[src/rtl/modn_down_chain_pkg.sv]
// modn_pkg: shared types and helpers for the mod-N down-counter chain
//   state_t      FSM state {IDLE, RUN}
//   digit_width  bits needed for one base-N digit
//   all_zero     zero-detect over a (zero-extended) packed count
package modn_pkg;
    typedef enum logic {IDLE = 1'b0, RUN = 1'b1} state_t;
    function automatic int digit_width(input int n);
        return (n < 2) ? 1 : $clog2(n);
    endfunction
    function automatic logic all_zero(input logic [63:0] v);
        return v == '0;
    endfunction
endpackage

[src/rtl/modn_down_chain_if.sv]
// modn_down_chain_if: control/status bundle of the mod-N down counter
//   master: drives load, load_val, start, enable, auto_reload; observes count, busy, done, tc
//   slave : the counter side of the same signals
interface modn_down_chain_if import modn_pkg::*; #(
    parameter int N      = 10,
    parameter int DIGITS = 4,
    parameter int WIDTH  = digit_width(N)
) ();
    logic                    load;
    logic [DIGITS*WIDTH-1:0] load_val;
    logic                    start;
    logic                    enable;
    logic                    auto_reload;
    logic [DIGITS*WIDTH-1:0] count;
    logic                    busy;
    logic                    done;
    logic                    tc;
    modport master (
        output load, load_val, start, enable, auto_reload,
        input  count, busy, done, tc
    );
    modport slave (
        input  load, load_val, start, enable, auto_reload,
        output count, busy, done, tc
    );
endinterface

[src/rtl/modn_down_chain_digit.sv]
// modn_down_digit: one base-N down-counting digit with borrow chaining
//   load/load_digit     synchronous preload (already clamped to N-1)
//   dec                 decrement this edge; 0 wraps to N-1
//   reload/reload_digit restart value after expiry in auto-reload mode
//   digit, is_zero      current value and its zero flag
//   borrow_out          dec & digit==0, feeds the next digit's dec
module modn_down_digit #(
    parameter int N     = 10,
    parameter int WIDTH = 4
) (
    input  logic             clk,
    input  logic             reset_n,
    input  logic             load,
    input  logic [WIDTH-1:0] load_digit,
    input  logic             dec,
    input  logic             reload,
    input  logic [WIDTH-1:0] reload_digit,
    output logic [WIDTH-1:0] digit,
    output logic             borrow_out,
    output logic             is_zero
);
    logic [WIDTH-1:0] digit_q, digit_d;
    always_comb
        digit_d = load   ? load_digit :
                  reload ? reload_digit :
                  dec    ? (is_zero ? WIDTH'(N - 1) : digit_q - WIDTH'(1)) : digit_q;
    always_ff @(posedge clk or negedge reset_n)
        if (!reset_n) digit_q <= '0;
        else          digit_q <= digit_d;
    assign is_zero    = digit_q == '0;
    assign borrow_out = dec & is_zero;
    assign digit      = digit_q;
endmodule

[src/rtl/modn_down_chain.sv]
// modn_down_chain: programmable multi-digit mod-N down counter / interval timer
//   clk, reset_n  clock and asynchronous active-low reset
//   bus (slave)   load/load_val/start/enable/auto_reload in; count/busy/done/tc out
module modn_down_chain import modn_pkg::*; #(
    parameter int N      = 10,
    parameter int DIGITS = 4,
    parameter int WIDTH  = digit_width(N)
) (
    input  logic               clk,
    input  logic               reset_n,
    modn_down_chain_if.slave   bus
);
    state_t                  state_q, state_d;
    logic [DIGITS*WIDTH-1:0] reload_q, reload_d, clamp_val, count;
    logic                    done_q, done_d;
    logic [DIGITS-1:0]       is_zero;
    logic [DIGITS:0]         bchain;
    logic                    run, tc, one, expire;
    assign run = state_q == RUN;
    assign tc  = all_zero(64'(count));
    // count == 1: the next enabled decrement reaches zero
    assign one    = (count[WIDTH-1:0] == WIDTH'(1)) && &(is_zero | DIGITS'(1));
    assign expire = run & bus.enable & one;
    assign bchain[0] = run & bus.enable;
    for (genvar i = 0; i < DIGITS; i++) begin : g_digit
        assign clamp_val[i*WIDTH +: WIDTH] =
            (32'(bus.load_val[i*WIDTH +: WIDTH]) >= 32'(N)) ? WIDTH'(N - 1) : bus.load_val[i*WIDTH +: WIDTH];
        // a borrow out of the top digit means the whole count is zero: that edge reloads instead
        modn_down_digit #(.N(N), .WIDTH(WIDTH)) u_digit (
            .clk          (clk),
            .reset_n      (reset_n),
            .load         (bus.load),
            .load_digit   (clamp_val[i*WIDTH +: WIDTH]),
            .dec          (bchain[i]),
            .reload       (bchain[DIGITS]),
            .reload_digit (reload_q[i*WIDTH +: WIDTH]),
            .digit        (count[i*WIDTH +: WIDTH]),
            .borrow_out   (bchain[i+1]),
            .is_zero      (is_zero[i])
        );
    end
    always_ff @(posedge clk or negedge reset_n)
        if (!reset_n) begin
            state_q  <= IDLE;
            reload_q <= '0;
            done_q   <= 1'b0;
        end else begin
            state_q  <= state_d;
            reload_q <= reload_d;
            done_q   <= done_d;
        end
    always_comb begin
        state_d  = bus.load ? IDLE :
                   !run     ? ((bus.start && !tc) ? RUN : IDLE) :
                   (expire && !bus.auto_reload) ? IDLE : RUN;
        done_d   = !bus.load && ((!run && bus.start && tc) || expire);
        reload_d = bus.load ? clamp_val : reload_q;
    end
    always_comb begin
        bus.busy  = run;
        bus.done  = done_q;
        bus.tc    = tc;
        bus.count = count;
    end
endmodule

[src/flat_wrapper.sv]
// flat-port wrapper written by rule: the top's interface ports become plain ports
module modn_down_chain_flat import modn_pkg::*;
#(
    parameter int N      = 10,
    parameter int DIGITS = 4,
    parameter int WIDTH  = digit_width(N)
)
  (clk, reset_n, bus_load, bus_load_val, bus_start, bus_enable, bus_auto_reload, bus_count, bus_busy, bus_done, bus_tc);
  modn_down_chain_if #(.N(N), .DIGITS(DIGITS), .WIDTH(WIDTH)) bus_i ();
  input  logic clk;
  input  logic reset_n;
  input wire logic [$bits(bus_i.load)-1:0] bus_load;
  input wire logic [$bits(bus_i.load_val)-1:0] bus_load_val;
  input wire logic [$bits(bus_i.start)-1:0] bus_start;
  input wire logic [$bits(bus_i.enable)-1:0] bus_enable;
  input wire logic [$bits(bus_i.auto_reload)-1:0] bus_auto_reload;
  output wire logic [$bits(bus_i.count)-1:0] bus_count;
  output wire logic [$bits(bus_i.busy)-1:0] bus_busy;
  output wire logic [$bits(bus_i.done)-1:0] bus_done;
  output wire logic [$bits(bus_i.tc)-1:0] bus_tc;
  assign bus_i.load = bus_load;
  assign bus_i.load_val = bus_load_val;
  assign bus_i.start = bus_start;
  assign bus_i.enable = bus_enable;
  assign bus_i.auto_reload = bus_auto_reload;
  assign bus_count = bus_i.count;
  assign bus_busy = bus_i.busy;
  assign bus_done = bus_i.done;
  assign bus_tc = bus_i.tc;
  modn_down_chain #(.N(N), .DIGITS(DIGITS), .WIDTH(WIDTH)) u_core (.clk(clk), .reset_n(reset_n), .bus(bus_i));
endmodule
[config.mk]
export PLATFORM = asap7
export DESIGN_NAME = modn_down_chain_flat
export DESIGN_NICKNAME = d
export VERILOG_FILES = /design/src/rtl/modn_down_chain_pkg.sv /design/src/rtl/modn_down_chain_if.sv /design/src/rtl/modn_down_chain_digit.sv /design/src/rtl/modn_down_chain.sv /design/src/flat_wrapper.sv
export SDC_FILE = /design/constraint.sdc
export NUM_CORES = 1
export LEC_CHECK = 0
export BUFFER_PORTS_ARGS = -buffer_cell BUFx2_ASAP7_75t_R
export CAP_MARGIN = 20
export CORE_MARGIN = 1.5
export CORE_UTILIZATION = 58
export CORNER = WC
export CTS_CLUSTER_SIZE = 16
export DETAILED_ROUTE_END_ITERATION = 8
export PLACE_DENSITY = 0.82
export RECOVER_POWER = 100
export SYNTH_ARGS = -nofsm -noshare
export SYNTH_HDL_FRONTEND = slang
export SYNTH_HIERARCHICAL = 1
export SYNTH_MINIMUM_KEEP_SIZE = 0
export SYNTH_SLANG_ARGS = --single-unit
[constraint.sdc]
# times in ps, capacitances in fF
create_clock -name clk -period 700 [get_ports clk]
set_input_delay 70 -clock clk [delete_from_list [all_inputs] [get_ports clk]]
set_output_delay 70 -clock clk [all_outputs]
set_load 2 [all_outputs]
==> results of run 1 <==
-- placed cells by master, fill, tap and decap left out, types with 6 or more instances in the layout --
master and instances:
INVx1 57, BUFx2 49, DFFASRHQNx1 34, TIEHIx1 34, AO21x1 23, AND2x2 16
OR3x1 14, AND3x1 13, NAND2x1 13, OA21x2 13, OA211x2 12, OR4x1 10
AOI21x1 9, OAI21x1 8, AND4x1 6
-- worst max path at each step --
stage	startpoint	endpoint	slack, ps
final	u_core/bus.busy	u_core/g_digit[1].u_digit/digit[1]	83
after global routing	u_core/bus.busy	u_core/g_digit[3].u_digit/digit[1]	55
after CTS	u_core/bus.busy	u_core/g_digit[3].u_digit/digit[1]	87
after detailed placement	u_core/bus.busy	u_core/g_digit[3].u_digit/digit[1]	94
after global placement	u_core/bus.busy	u_core/g_digit[1].u_digit/digit[1]	109
after floorplan	u_core/bus.busy	u_core/g_digit[0].u_digit/digit[1]	153
-- layout make-up --
type                    instances  area, µm²
clock buffers                   7     0.5103
well taps                      56      1.633
tie cells                      34      1.487
inverters                      57      2.493
multi-input cells             166      17.23
flip-flops and latches         34      12.89
fillers                       343      19.07
repair buffers                 42      3.062
-- power groups by stage --
stage | Combinational [mW] | Clock (mW) | Sequential [mW]
2_1_floorplan | 0.0289 | 0 | 0.0450
3_3_place_gp | 0.0322 | 0 | 0.0467
3_5_place_dp | 0.0324 | 0 | 0.0468
4_1_cts | 0.0325 | 0.0222 | 0.0457
5_1_grt | 0.0343 | 0.0234 | 0.0460
6_report | 0.0325 | 0.0217 | 0.0456
-- registers in the layout (all words and copies together) (netlist names) --
name and cells:
u_core/g_digit.u_digit/digit 16, u_core/bus.done 1, u_core/reload_q 16, u_core/bus.busy 1
-- kinds of logic (layout without fill, tap and decap cells) --
family / after synthesis / after routing / share of synthesized area [%]
AO/OA/AOI/OAI: 71 / 71 / 21.79
XOR/XNOR: 8 / 8 / 3.680
buffers and inverters: 76 / 106 / 12.97
flip-flops: 34 / 34 / 36.97
other: 5 / 34 / 0.6274
AND/OR/NAND/NOR: 87 / 87 / 23.96
-- stage by stage --
| stage | hold slack (ps) | instances | util, % |
|---|---|---|---|
| 2_1_floorplan | 41.75 | 310 | - |
| 3_3_place_gp | 92.55 | 389 | 66.58 |
| 3_5_place_dp | 96.39 | 389 | 66.58 |
| 4_1_cts | 34.11 | 396 | 67.46 |
| 5_1_grt | 33.19 | 396 | 67.33 |
| 6_report | 32.91 | 396 | 67.33 |
-- worst register-to-register path: cells and delay by family (launching register included) --
kind	cells	stage delay, ps
compound gates	3	137
flops	1	118
simple gates	5	296
buf+inv	1	34
-- routing by layer --
layer  vias up  global-route usage [%]
M7           -                       0
M1        1009                       -
M4          32                   2.852
M5           0                   1.993
M2        1409                   16.42
M3         163                   13.68
M6           0                       0
==> insert_results.sql, run 1 <==
INSERT INTO impl_metrics (metric_group, metric, value, unit) VALUES
('logic_synthesis', 'synth_cell_type_count', '28', ''),
('grt', 'vias_in_the_first_global_route', '2375', ''),
('setup_path', 'crit_buf_inv', '1', ''),
('power_and_ir_drop', 'power.share.clock', '21.7', '%'),
('cts', 'numCtsBuffers', '5', ''),
('setup_path', 'crit_path_kind', 'reg -> reg', ''),
('timing', 'rsz_0062_raised_after_global_routing', 'false', ''),
('detailed_routing', 'dr_total_vias', '2613', ''),
('floorplan', 'die-height', '10.75', 'µm'),
('setup_path', 'timing.rr.start', 'u_core/bus.busy', ''),
('setup_path', 'cp_num_cells', '9', ''),
('cts', 'clock_tree.buffer_depth', '2', ''),
('layout', 'final_net_count', '362', ''),
('power_and_ir_drop', 'cellInternalPower', '0.06426', 'mW'),
('cts', 'ctsHtreeMaxLevel', '2', ''),
('layout', 'antenna-diode-count', '0', ''),
('grt', 'global_route.usage.total', '7.146', '%'),
('power_and_ir_drop', 'power.combinational.fraction', '32.6', '%'),
('detailed_routing', 'overall_routed_net_length', '644', 'µm'),
('timing', 'slew_violations', '0', ''),
('setup_path', 'r2r-end', 'u_core/g_digit[1].u_digit/digit[1]', ''),
('timing', 'finalSetupViolCount', '0', ''),
('placement', 'number_of_i_o_port_buffers', '40', ''),
('power_and_ir_drop', 'total_power', '0.09984', 'mW'),
('layout', 'area_growth', '12.76', '%'),
('timing', 'worst_slew_margin_rel', '16.82', '%'),
('outcome', 'outcome', 'completed', ''),
('logic_synthesis', 'ys_warn_count', '37', ''),
('setup_path', 'worst_endpoint_data_arrival_time', '659', 'ps'),
('timing', 'fin_setup_tns', '0', 'ps'),
('power_and_ir_drop', 'switching_share', '35.29', '%'),
('logic_synthesis', 'synthTopCellsByArea', 'DFFASRHQNx1 37%, INVx1 6.6%, AO21x1 5.8%', ''),
('logic_synthesis', 'post-synth-top-count-cell', 'INVx1', ''),
('detailed_routing', 'm4_length', '69', 'µm'),
('placement', 'dp_worst_setup_slack', '94.28', 'ps'),
('placement', 'routabilityCongestion', '0.5616', ''),
('layout', 'final_layout_size_suffix_gt1_share', '31.76', '%'),
('layout', 'final_design_area_no_fill', '39.31', 'µm²'),
('setup_path', 'critical-path-top-cell-by-count', 'AND2x2', ''),
('setup_path', 'timing.critical_path.fanout_max', '40', ''),
('detailed_routing', 'drt-initial-drc-count', '39', ''),
('floorplan', 'design.core.area', '58.38', 'µm²'),
('setup_path', 'startpoint_type_of_the_worst_setup_path', 'flop', ''),
('logic_synthesis', 'post_synth_instance_area', '34.86', 'µm²'),
('logic_synthesis', 'postSynth.topFlopCell', 'DFFASRHQNx1', ''),
('detailed_routing', 'vias_per_std_cell', '6.598', ''),
('setup_path', 'register_to_register_path_setup_slack', '83', 'ps'),
('logic_synthesis', 'synth_largest_area_cell', 'DFFASRHQNx1', ''),
('detailed_routing', 'route.layer.m2.wl', '249', 'µm'),
('cts', 'cts.root.buffer_cell', 'BUFx2', ''),
('power_and_ir_drop', 'sequentialPowerShare', '45.7', '%'),
('floorplan', 'floorplan.initialDensity', '59.72', '%'),
('logic_synthesis', 'syn-mean-instance-area', '0.1241', 'µm²'),
('logic_synthesis', 'fraction_of_registers_with_async_set_or_reset_after_synthesis', '100.0', '%'),
('grt', 'grt_start_max_net_pins', '47', ''),
('timing', 'finalHoldViolCount', '0', ''),
('logic_synthesis', 'post_synth_inst_count', '281', ''),
('setup_path', 'setup.worst_path.end_class', 'flop', ''),
('power_and_ir_drop', 'power_spent_charging_and_discharging_nets', '0.03524', 'mW'),
('setup_path', 'critical_path.cell_chain', 'INVx1, AND2x2, AND2x2, AND2x2, AND2x2, AND2x2, AOI21x1, OA211x2, OAI22x1', ''),
('timing', 'period_needed', '617.0', 'ps'),
('timing', 'worst_slew_pin_slew', '266.2', 'ps'),
('floorplan', 'num_rows', '28', ''),
('floorplan', 'io-pin-count', '41', ''),
('cts', 'clkLatencyLatePin', '74', 'ps'),
('worst_hold_path', 'worst_hold_path_type', 'in -> async', ''),
('logic_synthesis', 'netlist.area_leader.share', '36.97', '%'),
('cts', 'post-cts-setup-buffers', '0', ''),
('timing', 'clock-skew-final', '6.406', 'ps'),
('setup_path', 'cp_top_family', 'simple AND/OR/NAND/NOR gates', ''),
('cts', 'postCtsResizedCells', '0', '');
Note: power is estimated with default switching activity, not from simulation.
==> run 2: changes to the inputs <==
--- a/config.mk
+++ b/config.mk
@@ -8,14 +8,12 @@
 export BUFFER_PORTS_ARGS = -buffer_cell BUFx2_ASAP7_75t_R
 export CAP_MARGIN = 20
 export CORE_MARGIN = 1.5
-export CORE_UTILIZATION = 58
+export CORE_UTILIZATION = 56
 export CORNER = WC
-export CTS_CLUSTER_SIZE = 16
+export CTS_CLUSTER_SIZE = 20
 export DETAILED_ROUTE_END_ITERATION = 8
-export PLACE_DENSITY = 0.82
+export PLACE_DENSITY = 0.81
 export RECOVER_POWER = 100
 export SYNTH_ARGS = -nofsm -noshare
 export SYNTH_HDL_FRONTEND = slang
-export SYNTH_HIERARCHICAL = 1
-export SYNTH_MINIMUM_KEEP_SIZE = 0
 export SYNTH_SLANG_ARGS = --single-unit
==> insert_results.sql, run 2 <==
INSERT INTO impl_metrics (metric_group, metric, value, unit) VALUES
('outcome', 'outcome', 'completed', ''),
('cts', 'cts_tree', 'done', ''),
('placement', 'dp_worst_setup_slack', '197.8', 'ps'),
('layout', 'leading_cell_type_in_the_layout_fill_and_taps_excluded', 'BUFx2', ''),
('logic_synthesis', 'synth-compound-area-share', '26.40', '%'),
('power_and_ir_drop', 'switching_share', '34.42', '%'),
('timing', 'max_clock_freq', '1871', 'MHz'),
('timing', 'fin_setup_tns', '0', 'ps'),
('floorplan', 'die_width', '10.31', 'µm'),
('detailed_routing', 'final_antenna_net_count', '0', ''),
('logic_synthesis', 'post_synth_instance_area', '29.93', 'µm²'),
('logic_synthesis', 'synth_xor_xnor_area_share', '0.5358', '%'),
('power_and_ir_drop', 'power.combinational.fraction', '29.0', '%'),
('placement', 'routabilityCongestion', '0.5539', ''),
('grt', 'grt_remaining_overflow', '0', ''),
('power_and_ir_drop', 'irDropWorstVdd', '0.0008144', 'V'),
('setup_path', 'crit_required', '744', 'ps'),
('logic_synthesis', 'syn-mean-instance-area', '0.1354', 'µm²'),
('placement', 'number_of_i_o_port_buffers', '40', ''),
('timing', 'rsz_0062_raised_after_global_routing', 'false', ''),
('floorplan', 'num_rows', '26', ''),
('timing', 'worst_slew_margin_rel', '1.876', '%'),
('detailed_routing', 'overall_routed_net_length', '598', 'µm'),
('logic_synthesis', 'synth_comb_area_leader', 'compound AO/OA/AOI/OAI gates', ''),
('detailed_routing', 'avgRoutedWirePerCell', '1.749', 'µm'),
('logic_synthesis', 'post_synth_inst_count', '221', ''),
('cts', 'clkLatencyLatePin', '76', 'ps'),
('timing', 'timing.final.ws_setup', '165.6', 'ps'),
('layout', 'final_layout_size_suffix_gt1_share', '30.69', '%'),
('setup_path', 'critical-path-top-cell-by-count', 'AND4x1', ''),
('power_and_ir_drop', 'power.density', '2772', 'nW/µm²'),
('logic_synthesis', 'yosysSeqAreaShare', '43.06', '%'),
('cts', 'ctsHtreeMaxLevel', '2', ''),
('logic_synthesis', 'ys_warn_count', '1', ''),
('cts', 'numCtsBuffers', '5', ''),
('timing', 'worst_slew_pin_slew', '314.0', 'ps'),
('layout', 'final_net_count', '313', ''),
('timing', 'final_min_period_over_clock_period', '76.34', '%'),
('setup_path', 'critical-path-slowest-cell', 'DFFASRHQNx1', ''),
('logic_synthesis', 'synth_cell_type_count', '35', ''),
('setup_path', 'setup.worst_path.end_class', 'flop', ''),
('cts', 'clkSinkCount', '34', ''),
('cts', 'clk_pin_slew', '47', 'ps'),
('setup_path', 'critical_path.cell_chain', 'AND4x1, AND4x1, NAND2x1, OA211x2, AOI221x1', ''),
('setup_path', 'cp_top_family', 'simple AND/OR/NAND/NOR gates', ''),
('detailed_routing', 'first_pass_iters', '2', ''),
('setup_path', 'startpoint_type_of_the_worst_setup_path', 'flop', ''),
('logic_synthesis', 'synthTopCellsByArea', 'DFFASRHQNx1 43%, AO21x1 6.7%, OA21x2 6.1%', ''),
('flow_run', 'max_cap_viol_count', '0', ''),
('power_and_ir_drop', 'sequentialPowerShare', '47.0', '%'),
('grt', 'vias_in_the_first_global_route', '2122', ''),
('setup_path', 'crit_path_kind', 'reg -> reg', ''),
('logic_synthesis', 'synth-simple-area-share', '20.31', '%'),
('timing', 'worst_hold_margin', '23.71', 'ps'),
('cts', 'post-cts-setup-buffers', '0', ''),
('grt', 'global_route.usage.total', '6.840', '%'),
('power_and_ir_drop', 'power_spent_charging_and_discharging_nets', '0.03350', 'mW'),
('grt', 'grt_pass1_wl', '972', 'µm'),
('logic_synthesis', 'fraction_of_registers_with_async_set_or_reset_after_synthesis', '100.0', '%'),
('setup_path', 'crit_buf_inv', '0', ''),
('timing', 'clock-skew-final', '8.120', 'ps'),
('logic_synthesis', 'post_synth_fa_ha_maj_area_fraction', '0', '%'),
('power_and_ir_drop', 'cellInternalPower', '0.06350', 'mW'),
('floorplan', 'design.core.area', '51.18', 'µm²'),
('placement', 'dp.final_hpwl', '452.2', 'µm'),
('cts', 'cts-hold-fix-buffers', '0', ''),
('timing', 'finalHoldViolCount', '0', ''),
('floorplan', 'design.die.area', '106.3', 'µm²'),
('logic_synthesis', 'post-synth-top-count-cell', 'INVx1', ''),
('cts', 'clock_tree.buffer_depth', '2', ''),
('timing', 'slew_violations', '0', ''),
('logic_synthesis', 'netlist.area_leader.share', '43.06', '%'),
('logic_synthesis', 'synth_largest_area_cell', 'DFFASRHQNx1', ''),
('setup_path', 'worst_path_largest_cell_delay', '125', 'ps'),
('setup_path', 'worst_endpoint_data_arrival_time', '579', 'ps'),
('layout', 'filler_cell_count', '299', ''),
('grt', 'grt_start_max_net_pins', '35', ''),
('layout', 'area_growth', '17.29', '%'),
('power_and_ir_drop', 'total_power', '0.09731', 'mW'),
('layout', 'layout.cells.most_common_list', '46 x BUFx2, 41 x INVx1, 34 x DFFASRHQNx1, 34 x TIEHIx1, 23 x AO21x1', ''),
('floorplan', 'io-pin-count', '41', ''),
('cts', 'cts.root.buffer_cell', 'BUFx2', ''),
('setup_path', 'timing.critical_path.fanout_max', '12', ''),
('logic_synthesis', 'postSynth.topFlopCell', 'DFFASRHQNx1', ''),
('detailed_routing', 'drt-initial-drc-count', '57', ''),
('layout', 'antenna-diode-count', '0', ''),
('floorplan', 'die-height', '10.31', 'µm'),
('timing', 'finalSetupViolCount', '0', ''),
('worst_hold_path', 'worst_hold_path_type', 'in -> reg', ''),
('logic_synthesis', 'synth_seq_cells', '34', ''),
('power_and_ir_drop', 'power.share.clock', '23.9', '%'),
('floorplan', 'floorplan.initialDensity', '58.49', '%'),
('cts', 'postCtsResizedCells', '0', ''),
('detailed_routing', 'dr_total_vias', '2345', ''),
('detailed_routing', 'vias_per_std_cell', '6.857', ''),
('timing', 'period_needed', '534.4', 'ps'),
('power_and_ir_drop', 'cellLeakagePower', '308.3', 'nW'),
('logic_synthesis', 'synthTopCellsByCount', '39 x INVx1, 34 x DFFASRHQNx1, 23 x AO21x1, 18 x OA21x2, 17 x AND3x1', ''),
('detailed_routing', 'route.detailed.drc', '0', '');
==> run 2: power groups by stage <==
stage	clock network, mW	logic, mW	registers [mW]
floorplan	0	0.0222	0.0454
finish	0.0233	0.0283	0.0458
detailed placement	0	0.0282	0.0468
global route	0.0250	0.0297	0.0461
CTS	0.0235	0.0283	0.0458
global placement	0	0.0281	0.0467
==> run 2: final timing paths <==
kind | cells past startpoint | to | from | slack, ps
max | 5 | u_core.g_digit[0].u_digit.digit[2] | u_core.g_digit[1].u_digit.digit[0] | 166
max in group asynchronous | 1 | u_core.reload_q[6] | reset_n | 614
min | 3 | u_core.bus.busy | bus_auto_reload | 24
min reg2reg | 1 | u_core.reload_q[12] | u_core.reload_q[12] | 82
max reg2reg | 5 | u_core.g_digit[0].u_digit.digit[2] | u_core.g_digit[1].u_digit.digit[0] | 166
min in group asynchronous | 1 | u_core.reload_q[10] | reset_n | 32
==> run 2: cell families after synthesis <==
| logic type | after synthesis |
|---|---|
| AOI/OAI and AO/OA | 72 |
| xor gates and xnor gates | 1 |
| buffers and inverters | 52 |
| DFF | 34 |
| other | 1 |
| and+or+nand+nor | 61 |
==> run 2: final cells by class <==
type / instances / area (µm²) / share of cell area (%)
multi-input cells: 134 / 13.89 / 39.58
clock buffers: 6 / 0.5395 / 1.537
repair buffers: 41 / 2.989 / 8.513
well taps: 52 / 1.516 / 4.319
tie cells: 34 / 1.487 / 4.236
flip-flops and latches: 34 / 12.89 / 36.71
inverters: 41 / 1.793 / 5.108
==> run 2: through the flow <==
step | cell area [µm²] | cells | util [%]
CTS | 35.39 | 342 | 69.15
detailed placement | 34.85 | 336 | 68.09
global placement | 34.85 | 336 | 68.09
floorplan | 31.38 | 254 | -
finish | 35.11 | 342 | 68.60
global route | 35.11 | 342 | 68.60
==> run 2: routing by layer <==
metal	track usage, %	wire length [µm]	vias to the layer above
M3	13.71	293	176
M2	14.91	222	1277
M1	-	-	865
M4	2.679	64	27
M5	1.923	18	0
M7	0	0	-
M6	0	0	0
==> run 2: worst reg2reg max path, stage delays in order (launching register included) <==
cell         delay (ps)
DFFASRHQNx1         125
AND4x1               99
AND4x1              116
NAND2x1              65
OA211x2              78
AOI221x1             23
==> run 3: changes to the inputs <==
==> constraint.sdc (replaced) <==
# times in ps, capacitances in fF
create_clock -name clk -period 540 [get_ports clk]
set_input_delay 54 -clock clk [delete_from_list [all_inputs] [get_ports clk]]
set_output_delay 54 -clock clk [all_outputs]
set_load 2 [all_outputs]
==> insert_results.sql, run 3 (synthesized netlist as in run 2, its figures left out) <==
INSERT INTO impl_metrics (metric_group, metric, value, unit) VALUES
('timing', 'clock-skew-final', '7.484', 'ps'),
('floorplan', 'design.core.area', '51.18', 'µm²'),
('cts', 'cts_tree', 'done', ''),
('outcome', 'outcome', 'completed', ''),
('timing', 'fin_setup_tns', '0', 'ps'),
('placement', 'postPlaceCellArea', '35.18', 'µm²'),
('timing', 'finalHoldViolCount', '0', ''),
('placement', 'number_of_i_o_port_buffers', '40', ''),
('setup_path', 'crit_required', '486', 'ps'),
('placement', 'dpl.cell_count', '340', ''),
('cts', 'clkSinkCount', '34', ''),
('worst_hold_path', 'worst_hold_startpoint', 'bus_load_val[12]', ''),
('power_and_ir_drop', 'irDropWorstVdd', '0.0009087', 'V'),
('placement', 'dp.final_hpwl', '457.6', 'µm'),
('layout', 'layout.cells.most_common_list', '53 x BUFx2, 41 x INVx1, 34 x DFFASRHQNx1, 34 x TIEHIx1, 23 x AO21x1', ''),
('cts', 'cts.root.buffer_cell', 'BUFx2', ''),
('layout', 'layout.cells.non_filler', '350', ''),
('setup_path', 'crit_buf_inv', '1', ''),
('cts', 'post-cts-setup-buffers', '0', ''),
('floorplan', 'die-height', '10.31', 'µm'),
('cts', 'clk_pin_slew', '51', 'ps'),
('floorplan', 'floorplan.initialDensity', '58.49', '%'),
('grt', 'global_route.usage.total', '6.964', '%'),
('detailed_routing', 'first_pass_iters', '4', ''),
('timing', 'slew_violations', '0', ''),
('setup_path', 'crit_path_kind', 'reg -> out', ''),
('timing', 'worst_slew_pin_slew', '227.2', 'ps'),
('setup_path', 'timing.critical_path.fanout_max', '7', ''),
('setup_path', 'cp_top_family', 'simple AND/OR/NAND/NOR gates', ''),
('setup_path', 'r2r-end', 'u_core.g_digit[0].u_digit.digit[2]', ''),
('setup_path', 'cp_num_cells', '4', ''),
('grt', 'grt_start_max_net_pins', '36', ''),
('layout', 'final_net_count', '319', ''),
('placement', 'routabilityCongestion', '0.5616', ''),
('detailed_routing', 'overall_routed_net_length', '602', 'µm'),
('cts', 'clkLatencyLatePin', '78', 'ps'),
('detailed_routing', 'dr_total_vias', '2302', ''),
('layout', 'final_design_area_no_fill', '36.00', 'µm²'),
('layout', 'final_layout_size_suffix_gt1_share', '32.89', '%'),
('setup_path', 'rr_worst_depth', '5', ''),
('floorplan', 'io-pin-count', '41', ''),
('worst_hold_path', 'hold_depth', '3', ''),
('setup_path', 'register_to_register_path_setup_slack', '39', 'ps'),
('detailed_routing', 'vias_per_std_cell', '6.577', ''),
('power_and_ir_drop', 'total_power', '0.1359', 'mW'),
('worst_hold_path', 'worst_hold_path_type', 'in -> reg', ''),
('detailed_routing', 'final_antenna_net_count', '0', ''),
('timing', 'final_min_period_over_clock_period', '93.15', '%'),
('setup_path', 'timing.rr.start', 'u_core.g_digit[0].u_digit.digit[0]', ''),
('setup_path', 'critical-path-slowest-cell', 'DFFASRHQNx1', ''),
('grt', 'grt_remaining_overflow', '0', ''),
('worst_hold_path', 'whs_endpoint', 'u_core.reload_q[12]', ''),
('layout', 'postLayoutCoreUtil', '70.34', '%'),
('cts', 'ctsHtreeMaxLevel', '2', ''),
('grt', 'vias_in_the_first_global_route', '2139', ''),
('timing', 'worst_hold_margin', '5.924', 'ps'),
('placement', 'dp_worst_setup_slack', '86.17', 'ps'),
('timing', 'worst_slew_margin_rel', '28.99', '%'),
('timing', 'timing.final.ws_setup', '37.01', 'ps'),
('cts', 'clock_tree.buffer_depth', '2', ''),
('setup_path', 'startpoint_type_of_the_worst_setup_path', 'flop', ''),
('floorplan', 'die_width', '10.31', 'µm'),
('layout', 'antenna-diode-count', '0', ''),
('layout', 'area_growth', '20.26', '%'),
('layout', 'leading_cell_type_in_the_layout_fill_and_taps_excluded', 'BUFx2', ''),
('setup_path', 'critical_path.cell_chain', 'AND4x1, AND2x2, AND5x2, BUFx2', ''),
('floorplan', 'design.die.area', '106.3', 'µm²'),
('detailed_routing', 'avgRoutedWirePerCell', '1.720', 'µm'),
('cts', 'numCtsBuffers', '5', ''),
('setup_path', 'worst_path_largest_cell_delay', '116', 'ps'),
('timing', 'rsz_0062_raised_after_global_routing', 'false', ''),
('timing', 'max_clock_freq', '1988', 'MHz'),
('grt', 'grt_pass1_wl', '995', 'µm'),
('timing', 'period_needed', '503.0', 'ps'),
('power_and_ir_drop', 'cellLeakagePower', '321.6', 'nW'),
('detailed_routing', 'route.detailed.drc', '0', ''),
('setup_path', 'setup.worst_path.end_class', 'output port', ''),
('detailed_routing', 'drt-initial-drc-count', '81', ''),
('floorplan', 'num_rows', '26', ''),
('power_and_ir_drop', 'power.density', '3776', 'nW/µm²'),
('timing', 'finalSetupViolCount', '0', ''),
('flow_run', 'max_cap_viol_count', '0', ''),
('setup_path', 'worst_endpoint_data_arrival_time', '449', 'ps');
## run 3: cell count changes in the layout (fill, tap and decap cells not counted), sizes merged
| cell | change |
|---|---|
| BUF | +8 |
## run 3: report_power, final
part	total, mW	switching (mW)	internal [mW]
combinational	0.0386	0.0203	0.0180
sequential	0.0582	0.00549	0.0526
clock	0.0392	0.0195	0.0197
total	0.136	0.0452	0.0904
## run 3: per-layer routing
metal / up-vias / wire [µm] / global-route usage (%)
M4: 33 / 71 / 2.567
M1: 879 / - / -
M2: 1219 / 211 / 15.00
M5: 0 / 25 / 2.269
M7: - / 0 / 0
M3: 171 / 294 / 14.00
M6: 0 / 0 / 0
## run 3: how the worst max path moves through the flow
| stage | from | to | slack [ps] |
|---|---|---|---|
| 2_1_floorplan | u_core.g_digit[1].u_digit.digit[0] | u_core.g_digit[3].u_digit.digit[2] | 111 |
| 3_3_place_gp | u_core.g_digit[0].u_digit.digit[1] | u_core.g_digit[0].u_digit.digit[2] | 92 |
| 3_5_place_dp | u_core.g_digit[0].u_digit.digit[0] | u_core.g_digit[0].u_digit.digit[2] | 86 |
| 4_1_cts | u_core.g_digit[2].u_digit.digit[0] | bus_tc | 34 |
| 5_1_grt | u_core.g_digit[2].u_digit.digit[0] | bus_tc | 16 |
| 6_report | u_core.g_digit[2].u_digit.digit[0] | bus_tc | 37 |
## run 3: timing repair
action,CTS,global route
endpoints found under the hold margin,0,2
gates resized for setup,0,0
hold buffers,0,2
## run 3: cell type report
cell class                      instances  area (µm²)
Fill cell                             291       15.18
Multi-Input combinational cell        134       14.07
Sequential cell                        34       12.89
Timing Repair Buffer                   47       3.426
Inverter                               41       1.793
Tap cell                               52       1.516
Tie cell                               34       1.487
Clock buffer                            8      0.8165
## run 3: worst min-delay path, cell delays in order
cell     delay, ps
BUFx2           24
OAI21x1         21
OAI21x1         15
